**src/rtl/mem_wb_lsu.sv**
```systemverilog
// RV32I memory-access stage and MEM/WB register: req/ack data bus, lane steering, load extension, access faults.
// Latency 1 + memory wait cycles; STALL_MEM holds IF..EX/MEM while a transfer is outstanding.
module mem_wb_lsu #(
  parameter int unsigned MAX_WAIT = 15
) (
  input  logic        clk,
  input  logic        rst_n,
  input  logic        VALID_MEM,
  input  logic [31:0] ALU_OUT_MEM,
  input  logic [31:0] STORE_DATA_MEM,
  input  logic [4:0]  RD_MEM,
  input  logic [2:0]  FUNCT3_MEM,
  input  logic        MemRead_MEM,
  input  logic        MemWrite_MEM,
  input  logic        MemtoReg_MEM,
  input  logic        RegWrite_MEM,
  output logic        STALL_MEM,
  output logic        DMEM_REQ,
  output logic        DMEM_WE,
  output logic [31:0] DMEM_ADDR,
  output logic [31:0] DMEM_WDATA,
  output logic [3:0]  DMEM_BE,
  input  logic        DMEM_ACK,
  input  logic [31:0] DMEM_RDATA,
  output logic [31:0] DATA_MEMORY_WB,
  output logic [31:0] ALU_OUT_WB,
  output logic        MemtoReg_WB,
  output logic        RegWrite_WB,
  output logic [4:0]  RD_WB,
  output logic        VALID_WB,
  output logic        FAULT_WB,
  output logic [1:0]  FAULT_CAUSE_WB
);

  localparam logic [7:0] MAX_W = 8'(MAX_WAIT);

  typedef enum logic {IDLE = 1'b0, WAIT = 1'b1} state_t;

  state_t      state;
  logic [7:0]  wait_cnt;

  logic [31:0] lat_addr;
  logic [31:0] lat_wdata;
  logic [3:0]  lat_be;
  logic        lat_we;
  logic        lat_read;
  logic        lat_regwrite;
  logic        lat_memtoreg;
  logic [2:0]  lat_funct3;
  logic [4:0]  lat_rd;

  logic        mem_op;
  logic        illegal;
  logic        misaligned;
  logic        fault;
  logic [1:0]  fault_cause;
  logic [3:0]  in_be;
  logic [31:0] in_wdata;

  logic [31:0] cur_addr;
  logic [31:0] cur_wdata;
  logic [3:0]  cur_be;
  logic        cur_we;
  logic        cur_read;
  logic        cur_regwrite;
  logic        cur_memtoreg;
  logic [2:0]  cur_funct3;
  logic [4:0]  cur_rd;

  logic        req;
  logic        done;
  logic        timeout;
  logic [31:0] lane_word;
  logic [31:0] load_data;

  always_comb begin
    mem_op  = VALID_MEM & (MemRead_MEM | MemWrite_MEM);
    illegal = (MemRead_MEM & MemWrite_MEM)
            | (MemWrite_MEM & (FUNCT3_MEM != 3'b000) & (FUNCT3_MEM != 3'b001) & (FUNCT3_MEM != 3'b010))
            | (MemRead_MEM & ((FUNCT3_MEM == 3'b011) | (FUNCT3_MEM == 3'b110) | (FUNCT3_MEM == 3'b111)));
    misaligned = ((FUNCT3_MEM[1:0] == 2'b01) & ALU_OUT_MEM[0])
               | ((FUNCT3_MEM == 3'b010) & (ALU_OUT_MEM[1:0] != 2'b00));
    fault       = (state == IDLE) & mem_op & (illegal | misaligned);
    fault_cause = illegal ? 2'b10 : 2'b01;
  end

  always_comb begin
    in_be    = 4'b1111;
    in_wdata = STORE_DATA_MEM;
    case (FUNCT3_MEM[1:0])
      2'b00: begin
        in_be    = 4'b0001 << ALU_OUT_MEM[1:0];
        in_wdata = {4{STORE_DATA_MEM[7:0]}};
      end
      2'b01: begin
        in_be    = ALU_OUT_MEM[1] ? 4'b1100 : 4'b0011;
        in_wdata = {2{STORE_DATA_MEM[15:0]}};
      end
      default: begin
        in_be    = 4'b1111;
        in_wdata = STORE_DATA_MEM;
      end
    endcase
  end

  always_comb begin
    if (state == WAIT) begin
      cur_addr     = lat_addr;
      cur_wdata    = lat_wdata;
      cur_be       = lat_be;
      cur_we       = lat_we;
      cur_read     = lat_read;
      cur_regwrite = lat_regwrite;
      cur_memtoreg = lat_memtoreg;
      cur_funct3   = lat_funct3;
      cur_rd       = lat_rd;
    end else begin
      cur_addr     = ALU_OUT_MEM;
      cur_wdata    = in_wdata;
      cur_be       = in_be;
      cur_we       = MemWrite_MEM;
      cur_read     = MemRead_MEM;
      cur_regwrite = RegWrite_MEM;
      cur_memtoreg = MemtoReg_MEM;
      cur_funct3   = FUNCT3_MEM;
      cur_rd       = RD_MEM;
    end
  end

  // Bus request is gated by rst_n so it drops the instant reset asserts.
  always_comb begin
    req     = rst_n & ((state == WAIT) | (mem_op & ~(illegal | misaligned)));
    done    = req & DMEM_ACK;
    timeout = (state == WAIT) & ~DMEM_ACK & ((wait_cnt + 8'd1) == MAX_W);

    STALL_MEM  = req & ~DMEM_ACK & ~timeout;
    DMEM_REQ   = req;
    DMEM_WE    = req & cur_we;
    DMEM_ADDR  = req ? {cur_addr[31:2], 2'b00} : 32'h0;
    DMEM_WDATA = req ? cur_wdata : 32'h0;
    DMEM_BE    = req ? cur_be : 4'h0;
  end

  always_comb begin
    lane_word = DMEM_RDATA >> {cur_addr[1:0], 3'b000};
    case (cur_funct3)
      3'b000:  load_data = {{24{lane_word[7]}}, lane_word[7:0]};
      3'b100:  load_data = {24'h0, lane_word[7:0]};
      3'b001:  load_data = {{16{lane_word[15]}}, lane_word[15:0]};
      3'b101:  load_data = {16'h0, lane_word[15:0]};
      default: load_data = DMEM_RDATA;
    endcase
  end

  always_ff @(posedge clk or negedge rst_n) begin
    if (!rst_n) begin
      state          <= IDLE;
      wait_cnt       <= 8'h0;
      lat_addr       <= 32'h0;
      lat_wdata      <= 32'h0;
      lat_be         <= 4'h0;
      lat_we         <= 1'b0;
      lat_read       <= 1'b0;
      lat_regwrite   <= 1'b0;
      lat_memtoreg   <= 1'b0;
      lat_funct3     <= 3'h0;
      lat_rd         <= 5'h0;
      DATA_MEMORY_WB <= 32'h0;
      ALU_OUT_WB     <= 32'h0;
      MemtoReg_WB    <= 1'b0;
      RegWrite_WB    <= 1'b0;
      RD_WB          <= 5'h0;
      VALID_WB       <= 1'b0;
      FAULT_WB       <= 1'b0;
      FAULT_CAUSE_WB <= 2'b00;
    end else begin
      case (state)
        IDLE: begin
          if (req && !DMEM_ACK) begin
            state        <= WAIT;
            wait_cnt     <= 8'h0;
            lat_addr     <= ALU_OUT_MEM;
            lat_wdata    <= in_wdata;
            lat_be       <= in_be;
            lat_we       <= MemWrite_MEM;
            lat_read     <= MemRead_MEM;
            lat_regwrite <= RegWrite_MEM;
            lat_memtoreg <= MemtoReg_MEM;
            lat_funct3   <= FUNCT3_MEM;
            lat_rd       <= RD_MEM;
          end
        end
        WAIT: begin
          if (DMEM_ACK || timeout) begin
            state    <= IDLE;
            wait_cnt <= 8'h0;
          end else begin
            wait_cnt <= wait_cnt + 8'd1;
          end
        end
        default: state <= IDLE;
      endcase

      // Default is a bubble; stalled cycles fall through to it.
      ALU_OUT_WB     <= cur_addr;
      RD_WB          <= cur_rd;
      MemtoReg_WB    <= cur_memtoreg;
      DATA_MEMORY_WB <= 32'h0;
      RegWrite_WB    <= 1'b0;
      VALID_WB       <= 1'b0;
      FAULT_WB       <= 1'b0;
      FAULT_CAUSE_WB <= 2'b00;
      if (done) begin
        VALID_WB       <= 1'b1;
        RegWrite_WB    <= cur_regwrite;
        DATA_MEMORY_WB <= cur_read ? load_data : 32'h0;
      end else if (timeout) begin
        VALID_WB       <= 1'b1;
        FAULT_WB       <= 1'b1;
        FAULT_CAUSE_WB <= 2'b11;
      end else if (fault) begin
        VALID_WB       <= 1'b1;
        FAULT_WB       <= 1'b1;
        FAULT_CAUSE_WB <= fault_cause;
      end else if ((state == IDLE) && VALID_MEM && !mem_op) begin
        VALID_WB    <= 1'b1;
        RegWrite_WB <= RegWrite_MEM;
      end
    end
  end

endmodule

```
**config.mk**
```make
export PLATFORM = asap7
export DESIGN_NAME = mem_wb_lsu
export DESIGN_NICKNAME = d
export VERILOG_FILES = /design/src/rtl/mem_wb_lsu.sv
export SDC_FILE = /design/constraint.sdc
export NUM_CORES = 1
export LEC_CHECK = 0
export BUFFER_PORTS_ARGS = -buffer_cell BUFx2_ASAP7_75t_R
export CAP_MARGIN = 0
export CORE_ASPECT_RATIO = 1.5
export CORE_MARGIN = 1.5
export CORE_UTILIZATION = 30
export CORNER = BC
export CTS_CLUSTER_SIZE = 16
export DETAILED_ROUTE_END_ITERATION = 8
export HOLD_SLACK_MARGIN = 15.0
export PLACE_DENSITY = 0.49
export SKIP_CTS_REPAIR_TIMING = 1
export SYNTH_ARGS = -nofsm -noshare
export SYNTH_HDL_FRONTEND = slang
export SYNTH_SLANG_ARGS = --single-unit
```
**constraint.sdc**
```tcl
# times in ps, capacitances in fF
create_clock -name clk -period 315 [get_ports clk]
set_input_delay 63 -clock clk [delete_from_list [all_inputs] [get_ports clk]]
set_output_delay 63 -clock clk [all_outputs]
set_load 5 [all_outputs]
```
---- Yosys cells after proc, flatten, opt, wreduce, memory -nomap -nowiden ----
Cells that the tools add are included.
W data, S select, Z words.
word-level totals
  register bits ........................... 164
  latch bits .............................. 0
  RAM bits ................................ 0
  ROM bits ................................ 0
  input port bits ......................... 112
  output and inout port bits .............. 146
  logic and storage cells ................. 114
  memories kept ........................... 0
operators by class
  add/sub/neg operators ................... 1
  multipliers ............................. 0
  div/mod/pow operators ................... 0
  magnitude comparators ................... 0
  equality and inequality tests ........... 12
  shifts and indexed selects .............. 2
  multiplexer cells ....................... 39
  bitwise gates (word level) .............. 30
  reduce and logical (&&, ||, !) cells .... 11
operators with widths
  cell                   number
  $mux W32               6
  $pmux W32 S4           1
  $pmux W32 S2           1
  $shr A32 B5 Y16        1
  $and A1 B1 Y1          18
  $mux W1                17
  $mux W8                2
  $pmux W8 S2            1
  $eq A3 B3 Y1 const B   4
  $mux W4                3
  $add A8 B1 Y8 const B  1
  $eq A8 B4 Y1 const B   1
  $mux W2                4
  $or A1 B1 Y1           8
  $pmux W4 S2            1
  $eq A3 B2 Y1 const B   2
  $mux W5                1
  $not A1 Y1             4
  $shl A1 B2 Y4 const A  1
  $eq A3 B1 Y1 const B   1
  $logic_and A1 B1 Y1    3
  $logic_not A3 Y1       1
  $mux W3                1
  $ne A3 B1 Y1 const B   1
  other kinds (10)       11

---- Logic depth before layout (Yosys ltp) ----
Gate-level depths: netlist of the first run.
  depth after elaboration ................. 14
  mapped depth ............................ 9
  gate-level depth less buffers ........... 6

---- Least setup slack after synthesis of the first run ----
OpenSTA, ideal clock, no wires.
  path kind ............................... input to output
  from .................................... in ALU_OUT_MEM[0]
  to ...................................... out DMEM_ADDR[26]
  data arrival time ....................... 230.4 ps
  data required time ...................... 252.0 ps
  path slack .............................. 21.6 ps
  stages .................................. 8
  buffers on the path ..................... 3
  cell sequence ........................... BUFx6f > INVx1 > OR3x1 > AND5x1 > OA21x2 > BUFx2 > BUFx2 > AND2x2
on the way
  word-level cells in the longest chain between the ends .. 9
  elaborated cells between the ends (all ways) .. 10
  classes of those cells .................. mux (1); bitwise (8); reduce/logical (1)
RTL lines
  element             line  source
  start: declaration  9     input logic [31:0] ALU_OUT_MEM,
  $reduce_bool A2 Y1  82    | ((FUNCT3_MEM == 3'b010) & (ALU_OUT_MEM[1:0] != 2'b00));
  $and A1 B1 Y1       82
  $or A1 B1 Y1 *      82
  $or A1 B1 Y1 *      132   req = rst_n & ((state == WAIT) | (mem_op & ~(illegal | misaligned)));
  $not A1 Y1 *        132
  $and A1 B1 Y1 *     132
  $or A1 B1 Y1 *      132
  $and A1 B1 Y1 *     132
  named net DMEM_REQ  18    output logic DMEM_REQ,
  $mux W32 *          139   DMEM_ADDR = req ? {cur_addr[31:2], 2'b00} : 32'h0;
  end: declaration    20    output logic [31:0] DMEM_ADDR,
The timed path passes the listed nets; every way through them passes the cells marked *.

---- Worst setup path in the final report of the first run ----
  from .................................... in MemRead_MEM
  to ...................................... out DMEM_BE[0]
on the way
  word-level cells in the longest chain between the ends .. 9
  elaborated cells between the ends (all ways) .. 12
  classes of those cells .................. mux (1); bitwise (11)
RTL lines
  element             line  source
  start: declaration  13    input logic MemRead_MEM,
  $and A1 B1 Y1       78    illegal = (MemRead_MEM & MemWrite_MEM)
  $or A1 B1 Y1        79    | (MemWrite_MEM & (FUNCT3_MEM != 3'b000) & (FUNCT3_MEM != 3'b001) & (FUNCT3_MEM != 3'b010))
  $or A1 B1 Y1        80    | (MemRead_MEM & ((FUNCT3_MEM == 3'b011) | (FUNCT3_MEM == 3'b110) | (FUNCT3_MEM == 3'b111)));
  $or A1 B1 Y1        132
  $not A1 Y1          132
  $and A1 B1 Y1 *     132
  $or A1 B1 Y1 *      132
  $and A1 B1 Y1 *     132
  $mux W4 *           141   DMEM_BE = req ? cur_be : 4'h0;
  end: declaration    22    output logic [3:0] DMEM_BE,
Mark *: on every way between the ends. The rest lies on a longest branch, timed or not.

==> flow_summary_export.csv, run 1 <==
group,metric,value,unit
timing,max_slew_margin,52.99,%
critical_path,critical_path.max_fanout,8,
critical_path,cp-startpoint,"MemRead_MEM",
timing,holdWs,16.32,ps
cells_and_area,nets,1591,
critical_path,endpoint_kind,"output pin",
timing,skew,5.629,ps
critical_path,reg2reg_depth,9,
logic_synthesis,syn_inst,1010,
route,viasPerCell,6.594,
timing,fin_crit_sh,98.99,%
floorplanning,chipWidth,20.56,µm
placement,placed_cells,1593,
route,post_drt_wl_per_cell,2.463,µm
clock_tree,worstSkewPairLatency,62,ps
floorplanning,coreArea,458.2,µm²
logic_synthesis,synth-seq-area-share,44.81,%
pwr,p_per_area,14230,nW/µm²
job,max_cap_violations,0,
min_path,whs_path_depth,2,
clock_tree,cts_tree,"done",
placement,port_buffers,255,
min_path,hold_end,"ALU_OUT_WB[27]$_DFF_PN0_",
critical_path,crit_type,"in2out",
route,routed_wl,4.153,mm
clock_tree,cts_buffers,17,
pwr,vdd.ir_drop.worst,5797,µV
cells_and_area,final_common_cell,"BUFx2",
logic_synthesis,avgSynthCellArea,0.1374,µm²
cells_and_area,drive_gt1_share,44.77,%
global_routing,overflow,0,
global_routing,grt_max_degree,83,
timing,tightest_slew,150.4,ps
global_routing,grt_pass1_vias,9978,
route,antenna_violating_nets_post_route,0,
placement,gp_congestion,0.5671,
critical_path,worst_ep_required_time,252,ps
floorplanning,io_pins,258,
critical_path,r2r_start,"state$_DFF_PN0_",
placement,hpwl,2.981,mm
timing,fmax,3207,MHz
critical_path,rrSetupSlack,40,ps
global_routing,grt_pass1_wl,5.929,mm
min_path,min-delay-start,"ALU_OUT_MEM[27]",
critical_path,arrival,249,ps
logic_synthesis,synthesis.area,138.7,µm²
clock_tree,cts.htree.levels,4,
timing,setup_viol,0,
cells_and_area,n_antenna_cell,0,
logic_synthesis,synth-seq-cells,164,
critical_path,reg2reg_to,"DATA_MEMORY_WB[8]$_DFF_PN0_",
cells_and_area,instances_no_fill,1686,
cells_and_area,final_cell_mix,"238 x BUFx2, 164 x DFFASRHQNx1, 164 x TIEHIx1",
timing,rsz0062_at_grt,"true",
critical_path,start_kind,"input port",
timing,maxSlewViolCount,0,
floorplanning,initial_core_util,30.28,%
logic_synthesis,yosysUniqueCellTypes,34,
route,drc,0,
clock_tree,clock_path_buffers,2,
logic_synthesis,ys_warn_count,1,
route,first_pass_iters,3,
clock_tree,cts.sinks,164,
floorplanning,die_y,29.34,µm
clock_tree,clk_pin_slew_worst_paths,12,ps
floorplanning,rows,97,
status,status,"finished, final reports clean",
timing,period_needed,311.8,ps
min_path,min_path_type,"in2reg",
cells_and_area,syn2layout_area_growth,35.11,%
pwr,leakage,0.1050,µW
route,via_count,11120,
clock_tree,cts-root-buf,"BUFx8",
timing,finalHoldViolations,0,
route,first_iter_violations,227,
global_routing,grt_use_total,7.820,%
floorplanning,dieArea,603.1,µm²
==> stage by stage <==
step           power (µW)  worst slack [ps]  util, %  TNS [ps]  area [µm²]
6_report             2667             3.176    40.91         0       187.5
4_1_cts              2633            -32.38    38.69    -984.7       177.3
2_1_floorplan        1523             21.56        -         0       145.9
5_1_grt              2757            -3.812    40.91    -51.85       187.5
3_3_place_gp         1692           -0.1520    37.07   -0.1959       169.9
3_5_place_dp         1695            -2.322    37.07    -4.556       169.9
==> layout make-up <==
cell class                 instances  area, µm²
clock buffer                      21      5.905
sequential                       164      62.17
multi-input combinational        628      65.14
tie                              166      7.261
timing repair buffer             367      33.78
clock inverter                    11      1.516
fill                            2397      270.8
tap                              194      5.657
inverter                         135      6.022
==> how the worst max path moves through the flow <==
stage	end	slack [ps]	cells after the start
after CTS	DMEM_ADDR[5]	-32	6
after global placement	DMEM_BE[2]	-0.2	8
after detailed placement	DMEM_BE[2]	-2	8
after global routing	DMEM_BE[2]	-4	7
after floorplan	DMEM_ADDR[26]	22	8
final	DMEM_BE[0]	3	9
==> power by group <==
part           leakage (µW)  total (µW)  internal (µW)  switching (µW)
clock               0.00673         931            557             375
combinational        0.0795         760            371             389
sequential           0.0188         976            852             124
total                 0.105        2670           1780             887
==> worst max-delay path, cell delays in order <==
cell and delay (ps):
BUFx3 14, AOI211x1 18, OR3x1 27, AND5x2 23, OA21x2 23, BUFx6f 17
BUFx12f 14, OA211x2 28, BUFx6f 15
==> synthesized netlist by cell type, drive strengths merged <==
master / n / area [µm²]
AND3: 48 / 4.199
OAI21: 5 / 0.5832
AO32: 10 / 1.166
OA31: 25 / 5.468
AO21: 133 / 11.63
OR2: 15 / 1.312
BUF: 81 / 6.386
NOR3: 2 / 0.3208
OA22: 2 / 0.2916
INV: 135 / 5.963
AO33: 1 / 0.1458
OR3: 10 / 0.8748
AOI21: 56 / 6.532
TIEHI: 1 / 0.04374
OR4: 3 / 0.3062
OA21: 75 / 7.655
AOI211: 1 / 0.1750
DFFASRHQN: 164 / 62.17
AND5: 2 / 0.2333
NOR2: 49 / 4.287
AO221: 1 / 0.1458
OA211: 62 / 7.232
AND2: 79 / 6.969
NAND2: 43 / 3.820
AOI22: 4 / 0.5832
TIELO: 1 / 0.04374
AND4: 2 / 0.2041
==> metal layers <==
layer / vias to the layer above / GRT usage [%] / wire length, µm / part of all wire (%)
M1: 4165 / - / - / -
M7: - / 0 / 0 / 0
M5: 0 / 2.658 / 141 / 3.4
M6: 0 / 0 / 0 / 0
M3: 608 / 15.66 / 2053 / 49
M4: 126 / 3.159 / 347 / 8.4
M2: 6219 / 16.83 / 1610 / 39
==> sequential cells by signal, indices dropped and copies added (netlist names) <==
name	cells
ALU_OUT_WB	32
DATA_MEMORY_WB	32
lat_addr	32
lat_wdata	32
wait_cnt	8
RD_WB	5
lat_rd	5
lat_be	4
lat_funct3	3
FAULT_CAUSE_WB	2
FAULT_WB	1
MemtoReg_WB	1
RegWrite_WB	1
VALID_WB	1
lat_memtoreg	1
lat_read	1
lat_regwrite	1
lat_we	1
state	1
==> kinds of logic (layout without fill, tap and decap cells) <==
| logic type | count (synthesis) | after routing | synth area share [%] |
|---|---|---|---|
| other | 2 | 166 | 0.06305 |
| DFF | 164 | 164 | 44.81 |
| buffers and inverters | 216 | 534 | 8.901 |
| and+or+nand+nor | 253 | 253 | 16.24 |
| AOI/OAI and AO/OA | 375 | 375 | 29.99 |
Note: power is estimated with default switching activity, not from simulation.
==> inputs of run 2 (changes only) <==
PLACE_DENSITY = 0.62   (was 0.49)
SKIP_CTS_REPAIR_TIMING = not set   (was 1)
clock period = 330 ps   (was 315 ps; I/O delays follow)
==> run 2 against run 1 <==
  * Total power fell by 5.0%
  * Cell count decreased by 1.8%
  * Die area stayed put
  * Flip-flop and latch count unchanged
  * Sequential power fell by 4.3%
  * Critical endpoint is now DMEM_ADDR[5]
  * Largest power group unchanged
  * Combinational power fell by 11%
  * Critical path depth is the same
  * Sequential share of layout area is 1.5 points higher
==> flow_summary_export.csv, run 2 (synthesis gave the netlist of run 1 again) <==
group,metric,value,unit
route,via_count,11020,
critical_path,critical_path.max_fanout,14,
floorplanning,die_y,29.34,µm
timing,fin_crit_sh,99.03,%
critical_path,endpoint_kind,"output pin",
global_routing,grt_max_degree,81,
critical_path,max_stage_delay,27,ps
floorplanning,initial_core_util,30.28,%
cells_and_area,syn2layout_area_growth,29.43,%
critical_path,arrival,261,ps
global_routing,grt_pass1_wl,5.857,mm
timing,skew,10.51,ps
clock_tree,cts.htree.levels,4,
cells_and_area,final_cell_mix,"284 x BUFx2, 164 x DFFASRHQNx1, 164 x TIEHIx1",
clock_tree,worstSkewPairLatency,65,ps
critical_path,worst_ep_required_time,264,ps
route,drc,0,
route,post_drt_wl_per_cell,2.346,µm
placement,port_buffers,255,
timing,period_needed,326.8,ps
critical_path,start_kind,"input port",
cells_and_area,n_antenna_cell,0,
timing,max_slew_margin,35.14,%
cells_and_area,final_common_cell,"BUFx2",
cells_and_area,nets,1560,
min_path,min_path_type,"in2reg",
clock_tree,cts-root-buf,"BUFx8",
floorplanning,chipWidth,20.56,µm
global_routing,grt_pass1_vias,10260,
cells_and_area,design_area,179.6,µm²
timing,finalHoldViolations,0,
timing,rsz0062_at_grt,"true",
pwr,p_per_area,14120,nW/µm²
route,routed_wl,3.883,mm
placement,dpl-instance-area,168.6,µm²
pwr,leakage,0.09376,µW
critical_path,crit_chain,"BUFx2 > NOR3x1 > OR3x1 > AND5x2 > OA21x2 > BUFx6f > BUFx6f > AND2x2 > BUFx2",
global_routing,grt_use_total,7.622,%
clock_tree,cts_buffers,17,
floorplanning,io_pins,258,
floorplanning,coreArea,458.2,µm²
floorplanning,rows,97,
cells_and_area,nFillCells,2303,
global_routing,overflow,0,
pwr,vdd.ir_drop.worst,5591,µV
job,max_cap_violations,0,
placement,gp_congestion,0.5523,
timing,fmax,3060,MHz
clock_tree,clock_path_buffers,2,
critical_path,crit_type,"in2out",
route,first_iter_violations,235,
timing,holdWs,19.09,ps
timing,final.setup.tns,0,ps
cells_and_area,drive_gt1_share,43.46,%
placement,hpwl,2.953,mm
critical_path,critPathSlowestCell,"OR3x1",
route,viasPerCell,6.656,
timing,setup_viol,0,
route,antenna_violating_nets_post_route,0,
route,first_pass_iters,4,
timing,maxSlewViolCount,0,
clock_tree,clk_pin_slew_worst_paths,11,ps
status,status,"finished, final reports clean",
clock_tree,cts.sinks,164,
floorplanning,dieArea,603.1,µm²
timing,tightest_slew,207.5,ps
clock_tree,cts_tree,"done",
-- run 2: worst paths after layout --
kind,startpoint,to,slack [ps],cells past startpoint
max,FUNCT3_MEM[1],DMEM_ADDR[5],3,9
min,RD_MEM[0],RD_WB[0]$_DFF_PN0_,19,2
max reg2reg,state$_DFF_PN0_,DATA_MEMORY_WB[14]$_DFF_PN0_,28,9
min reg2reg,lat_be[1]$_DFFE_PN0P_,lat_be[1]$_DFFE_PN0P_,39,1
max in group asynchronous,rst_n,ALU_OUT_WB[10]$_DFF_PN0_,196,4
min in group asynchronous,rst_n,state$_DFF_PN0_,27,3
-- run 2: worst max-delay path, delay by kind of cell --
family                 cells  cell delay (ps)
and+or+nand+nor            4               86
buffers and inverters      4               75
AOI/OAI and AO/OA          1               22
-- run 2: what timing repair did --
item,CTS,global route
pin swaps,0,1
gates resized for setup,4,6
endpoints found under the hold margin,58,1
hold buffers,29,1
cloned,0,1
setup buffers,0,9
endpoints found under the setup margin,16,56
-- run 2: area by class of cell --
cell class                      count  area, µm²  area share [%]
Tap cell                          194      5.657           3.150
Tie cell                          166      7.261           4.043
Clock buffer                       22      6.299           3.507
Clock inverter                     10      1.210          0.6739
Multi-Input combinational cell    628      64.39           35.85
Timing Repair Buffer              336      26.61           14.82
Sequential cell                   164      62.17           34.62
Inverter                          135      5.992           3.337
-- run 2: through the flow --
stage	cells	utilization [%]	setup slack (ps)	total power [µW]
6_report	1655	39.19	3.191	2535
5_1_grt	1655	39.19	-1.521	2613
4_1_cts	1644	38.91	1.982	2543
3_5_place_dp	1583	36.80	6.559	1609
3_3_place_gp	1583	36.80	10.10	1602
2_1_floorplan	1174	-	30.56	1454
-- run 2: power breakdown --
part           leakage, µW  internal (µW)  switching, µW  total, µW
clock network      0.00707            568            355        923
logic               0.0679            321            357        677
registers           0.0188            813            121        934
total               0.0938           1700            833       2530
-- run 2: routing by layer --
layer | global-route usage, % | vias up | wire [µm]
M1 | - | 4103 | -
M2 | 15.88 | 6089 | 1408
M3 | 15.66 | 688 | 1907
M4 | 2.682 | 136 | 351
M5 | 3.061 | 0 | 216
M6 | 0 | 0 | 0
M7 | 0 | - | 0
==> inputs of run 3 (changes only) <==
ABC_AREA = 1   (was not set)
==> run 3 against run 2 <==
  * Die area increased by 6.6%
  * Final area increased by 5.9%
  * Total power decreased by 6.5%
  * Global-route usage decreased by 0.25 points
  * Critical endpoint is now DMEM_ADDR[22]
==> flow_summary_export.csv, run 3 <==
group,metric,value,unit
floorplanning,initial_core_util,30.45,%
logic_synthesis,synthTopCellsByArea,"DFFASRHQNx1 42%, NAND2x1 12%, OAI21x1 7.6%, NOR2x1 7.6%, AO21x1 5.7%",
route,viasPerCell,6.238,
clock_tree,cts_buffers,17,
route,m3_length,1.971,mm
global_routing,grt_use_total,7.371,%
cells_and_area,nets,1719,
clock_tree,clock_path_buffers,2,
timing,rsz0062_at_grt,"true",
timing,setup_viol,0,
job,max_cap_violations,0,
clock_tree,clk_pin_slew_worst_paths,12,ps
pwr,vdd.ir_drop.worst,6652,µV
route,via_count,11350,
cells_and_area,seq_area,62.17,µm²
logic_synthesis,synth-seq-area-share,41.68,%
clock_tree,cts-root-buf,"BUFx8",
floorplanning,die_y,30.31,µm
floorplanning,chipWidth,21.21,µm
cells_and_area,design_area,190.2,µm²
timing,skew,7.695,ps
route,first_iter_violations,208,
placement,hpwl,2.884,mm
route,antenna_violating_nets_post_route,0,
logic_synthesis,syn_inst,1172,
timing,period_needed,321.1,ps
critical_path,critical_path.max_fanout,45,
logic_synthesis,synth.top_cell.area_share,41.68,%
route,post_drt_wl_per_cell,2.149,µm
logic_synthesis,synthesis.area,149.2,µm²
critical_path,rrSetupSlack,47,ps
global_routing,grt_pass1_wl,5.990,mm
clock_tree,cts.sinks,164,
min_path,min_path_type,"in2async",
global_routing,overflow,0,
critical_path,crit_type,"reg2out",
floorplanning,dieArea,642.7,µm²
clock_tree,cts_tree,"done",
timing,fmax,3114,MHz
floorplanning,coreArea,489.9,µm²
critical_path,worst_ep_required_time,264,ps
cells_and_area,nFillCells,2521,
global_routing,grt_pass1_vias,10710,
route,wl_m4,362,µm
logic_synthesis,synth.most_common_cell,"NAND2x1",
clock_tree,cts.htree.levels,4,
global_routing,grt_max_degree,101,
cells_and_area,syn2layout_area_growth,27.48,%
critical_path,reg2reg_to,"DATA_MEMORY_WB[24]$_DFF_PN0_",
timing,max_slew_margin,29.64,%
placement,gp_congestion,0.5778,
logic_synthesis,yosysUniqueCellTypes,34,
logic_synthesis,synth_top_cells_by_count,"201 x NAND2x1, 180 x INVx1, 164 x DFFASRHQNx1",
cells_and_area,n_antenna_cell,0,
critical_path,start_kind,"flop",
critical_path,max_stage_delay,49,ps
floorplanning,io_pins,258,
pwr,leakage,0.09540,µW
logic_synthesis,synth-seq-cells,164,
critical_path,r2r_start,"state$_DFF_PN0_",
pwr,p_per_area,12470,nW/µm²
clock_tree,worstSkewPairLatency,65,ps
logic_synthesis,avgSynthCellArea,0.1273,µm²
logic_synthesis,synth-main-ff-cell,"DFFASRHQNx1",
logic_synthesis,ys_warn_count,1,
cells_and_area,drive_gt1_share,30.93,%
timing,maxSlewViolCount,0,
logic_synthesis,synth_async_sr_flop_share,100.0,%
route,routed_wl,3.911,mm
route,drc,0,
critical_path,reg2reg_depth,9,
route,wl_m2,1.416,mm
placement,dpl-instance-area,178.9,µm²
cells_and_area,instances_no_fill,1820,
logic_synthesis,synth_top_area_cell,"DFFASRHQNx1",
critical_path,endpoint_kind,"output pin",
timing,tightest_slew,225.2,ps
timing,finalHoldViolations,0,
cells_and_area,multi_input_area,72.90,µm²
cells_and_area,final_common_cell,"BUFx2",
critical_path,critPathSlowestCell,"DFFASRHQNx1",
timing,fin_crit_sh,97.31,%
placement,port_buffers,255,
status,status,"finished, final reports clean",
floorplanning,rows,100,
critical_path,arrival,255,ps
route,first_pass_iters,4,
critical_path,crit_chain,"BUFx6f > BUFx10 > NOR2x1 > AO21x1 > AND2x2 > BUFx2",
placement,placed_cells,1746,
cells_and_area,final_cell_mix,"291 x BUFx2, 201 x NAND2x1, 179 x INVx1",
[run 3: changes by cell type after synthesis, moves of 18 or more]
cell     change
AO21x1      -35
NAND2x1    +159
INVx1       +48
OA21x2      -66
OAI21x1     +92
NOR2x1      +80
AND3x1      -18
AOI21x1     -38
OA31x2      -25
OA211x2     -58
NOR2x2      +22
[run 3: report_power, final]
part / leakage [µW] / total [µW] / internal (µW) / switching [µW]
clock network: 0.00671 / 897 / 504 / 394
registers: 0.0180 / 800 / 719 / 80.2
logic: 0.0707 / 674 / 262 / 412
[run 3: per-stage QoR]
step | hold WS, ps | setup TNS [ps] | worst slack, ps | util (%) | power, µW
final | 17.82 | 0 | 8.871 | 38.82 | 2371
after detailed placement | 40.27 | 0 | 10.09 | 36.52 | 1471
after global placement | 39.52 | 0 | 14.03 | 36.52 | 1464
after global routing | 15.61 | -2.052 | -0.8653 | 38.82 | 2454
after CTS | 15.04 | 0 | 2.339 | 38.61 | 2385
after floorplan | 38.05 | 0 | 21.29 | - | 1328
[run 3: layer usage]
layer | global-route usage, % | share of wire [%] | vias up
M7 | 0 | 0 | -
M6 | 0 | 0 | 0
M5 | 2.769 | 4.1 | 2
M4 | 2.859 | 9.3 | 139
M3 | 15.30 | 50 | 646
M2 | 15.11 | 36 | 6263
M1 | - | - | 4303
[run 3: layout make-up]
type | count | share of cell area [%]
Clock buffer | 17 | 2.791
Tap cell | 200 | 3.067
Timing Repair Buffer | 327 | 13.53
Tie cell | 166 | 3.818
Clock inverter | 15 | 1.426
Inverter | 185 | 4.332
Sequential cell | 164 | 32.69
Multi-Input combinational cell | 746 | 38.34
[run 3: worst max-delay path by stage]
stage / slack, ps / to / cells past startpoint / start
after floorplan: 21 / STALL_MEM / 9 / FUNCT3_MEM[0]
after global placement: 14 / DMEM_WDATA[30] / 8 / FUNCT3_MEM[0]
after detailed placement: 10 / DMEM_WDATA[30] / 8 / FUNCT3_MEM[0]
after CTS: 2 / STALL_MEM / 9 / wait_cnt[0]$_DFFE_PN0P_
after global routing: -0.9 / DMEM_ADDR[18] / 6 / state$_DFF_PN0_
final: 9 / DMEM_ADDR[22] / 6 / state$_DFF_PN0_
[run 3: critical path: cells and delay by family, from the launching register on]
| kind | cells | cell delay (ps) |
|---|---|---|
| and+or+nand+nor | 2 | 28 |
| DFF | 1 | 49 |
| buffers and inverters | 3 | 77 |
| AOI/OAI and AO/OA | 1 | 19 |
[run 3: timing repair]
item | CTS | global route
pin swaps | 1 | 1
hold endpoints to repair | 48 | 17
setup endpoints to repair | 1 | 17
hold buffers | 27 | 10
gates resized for setup | 0 | 3
setup buffers | 3 | 2
[run 3: cell families (layout without fill, tap and decap cells)]
family,Yosys count,count (layout),synth area share [%]
buffers and inverters,260,544,9.491
and+or+nand+nor,495,495,30.66
AOI/OAI and AO/OA,248,248,17.79
xor gates and xnor gates,3,3,0.3225
other,2,166,0.05865
DFF,164,164,41.68
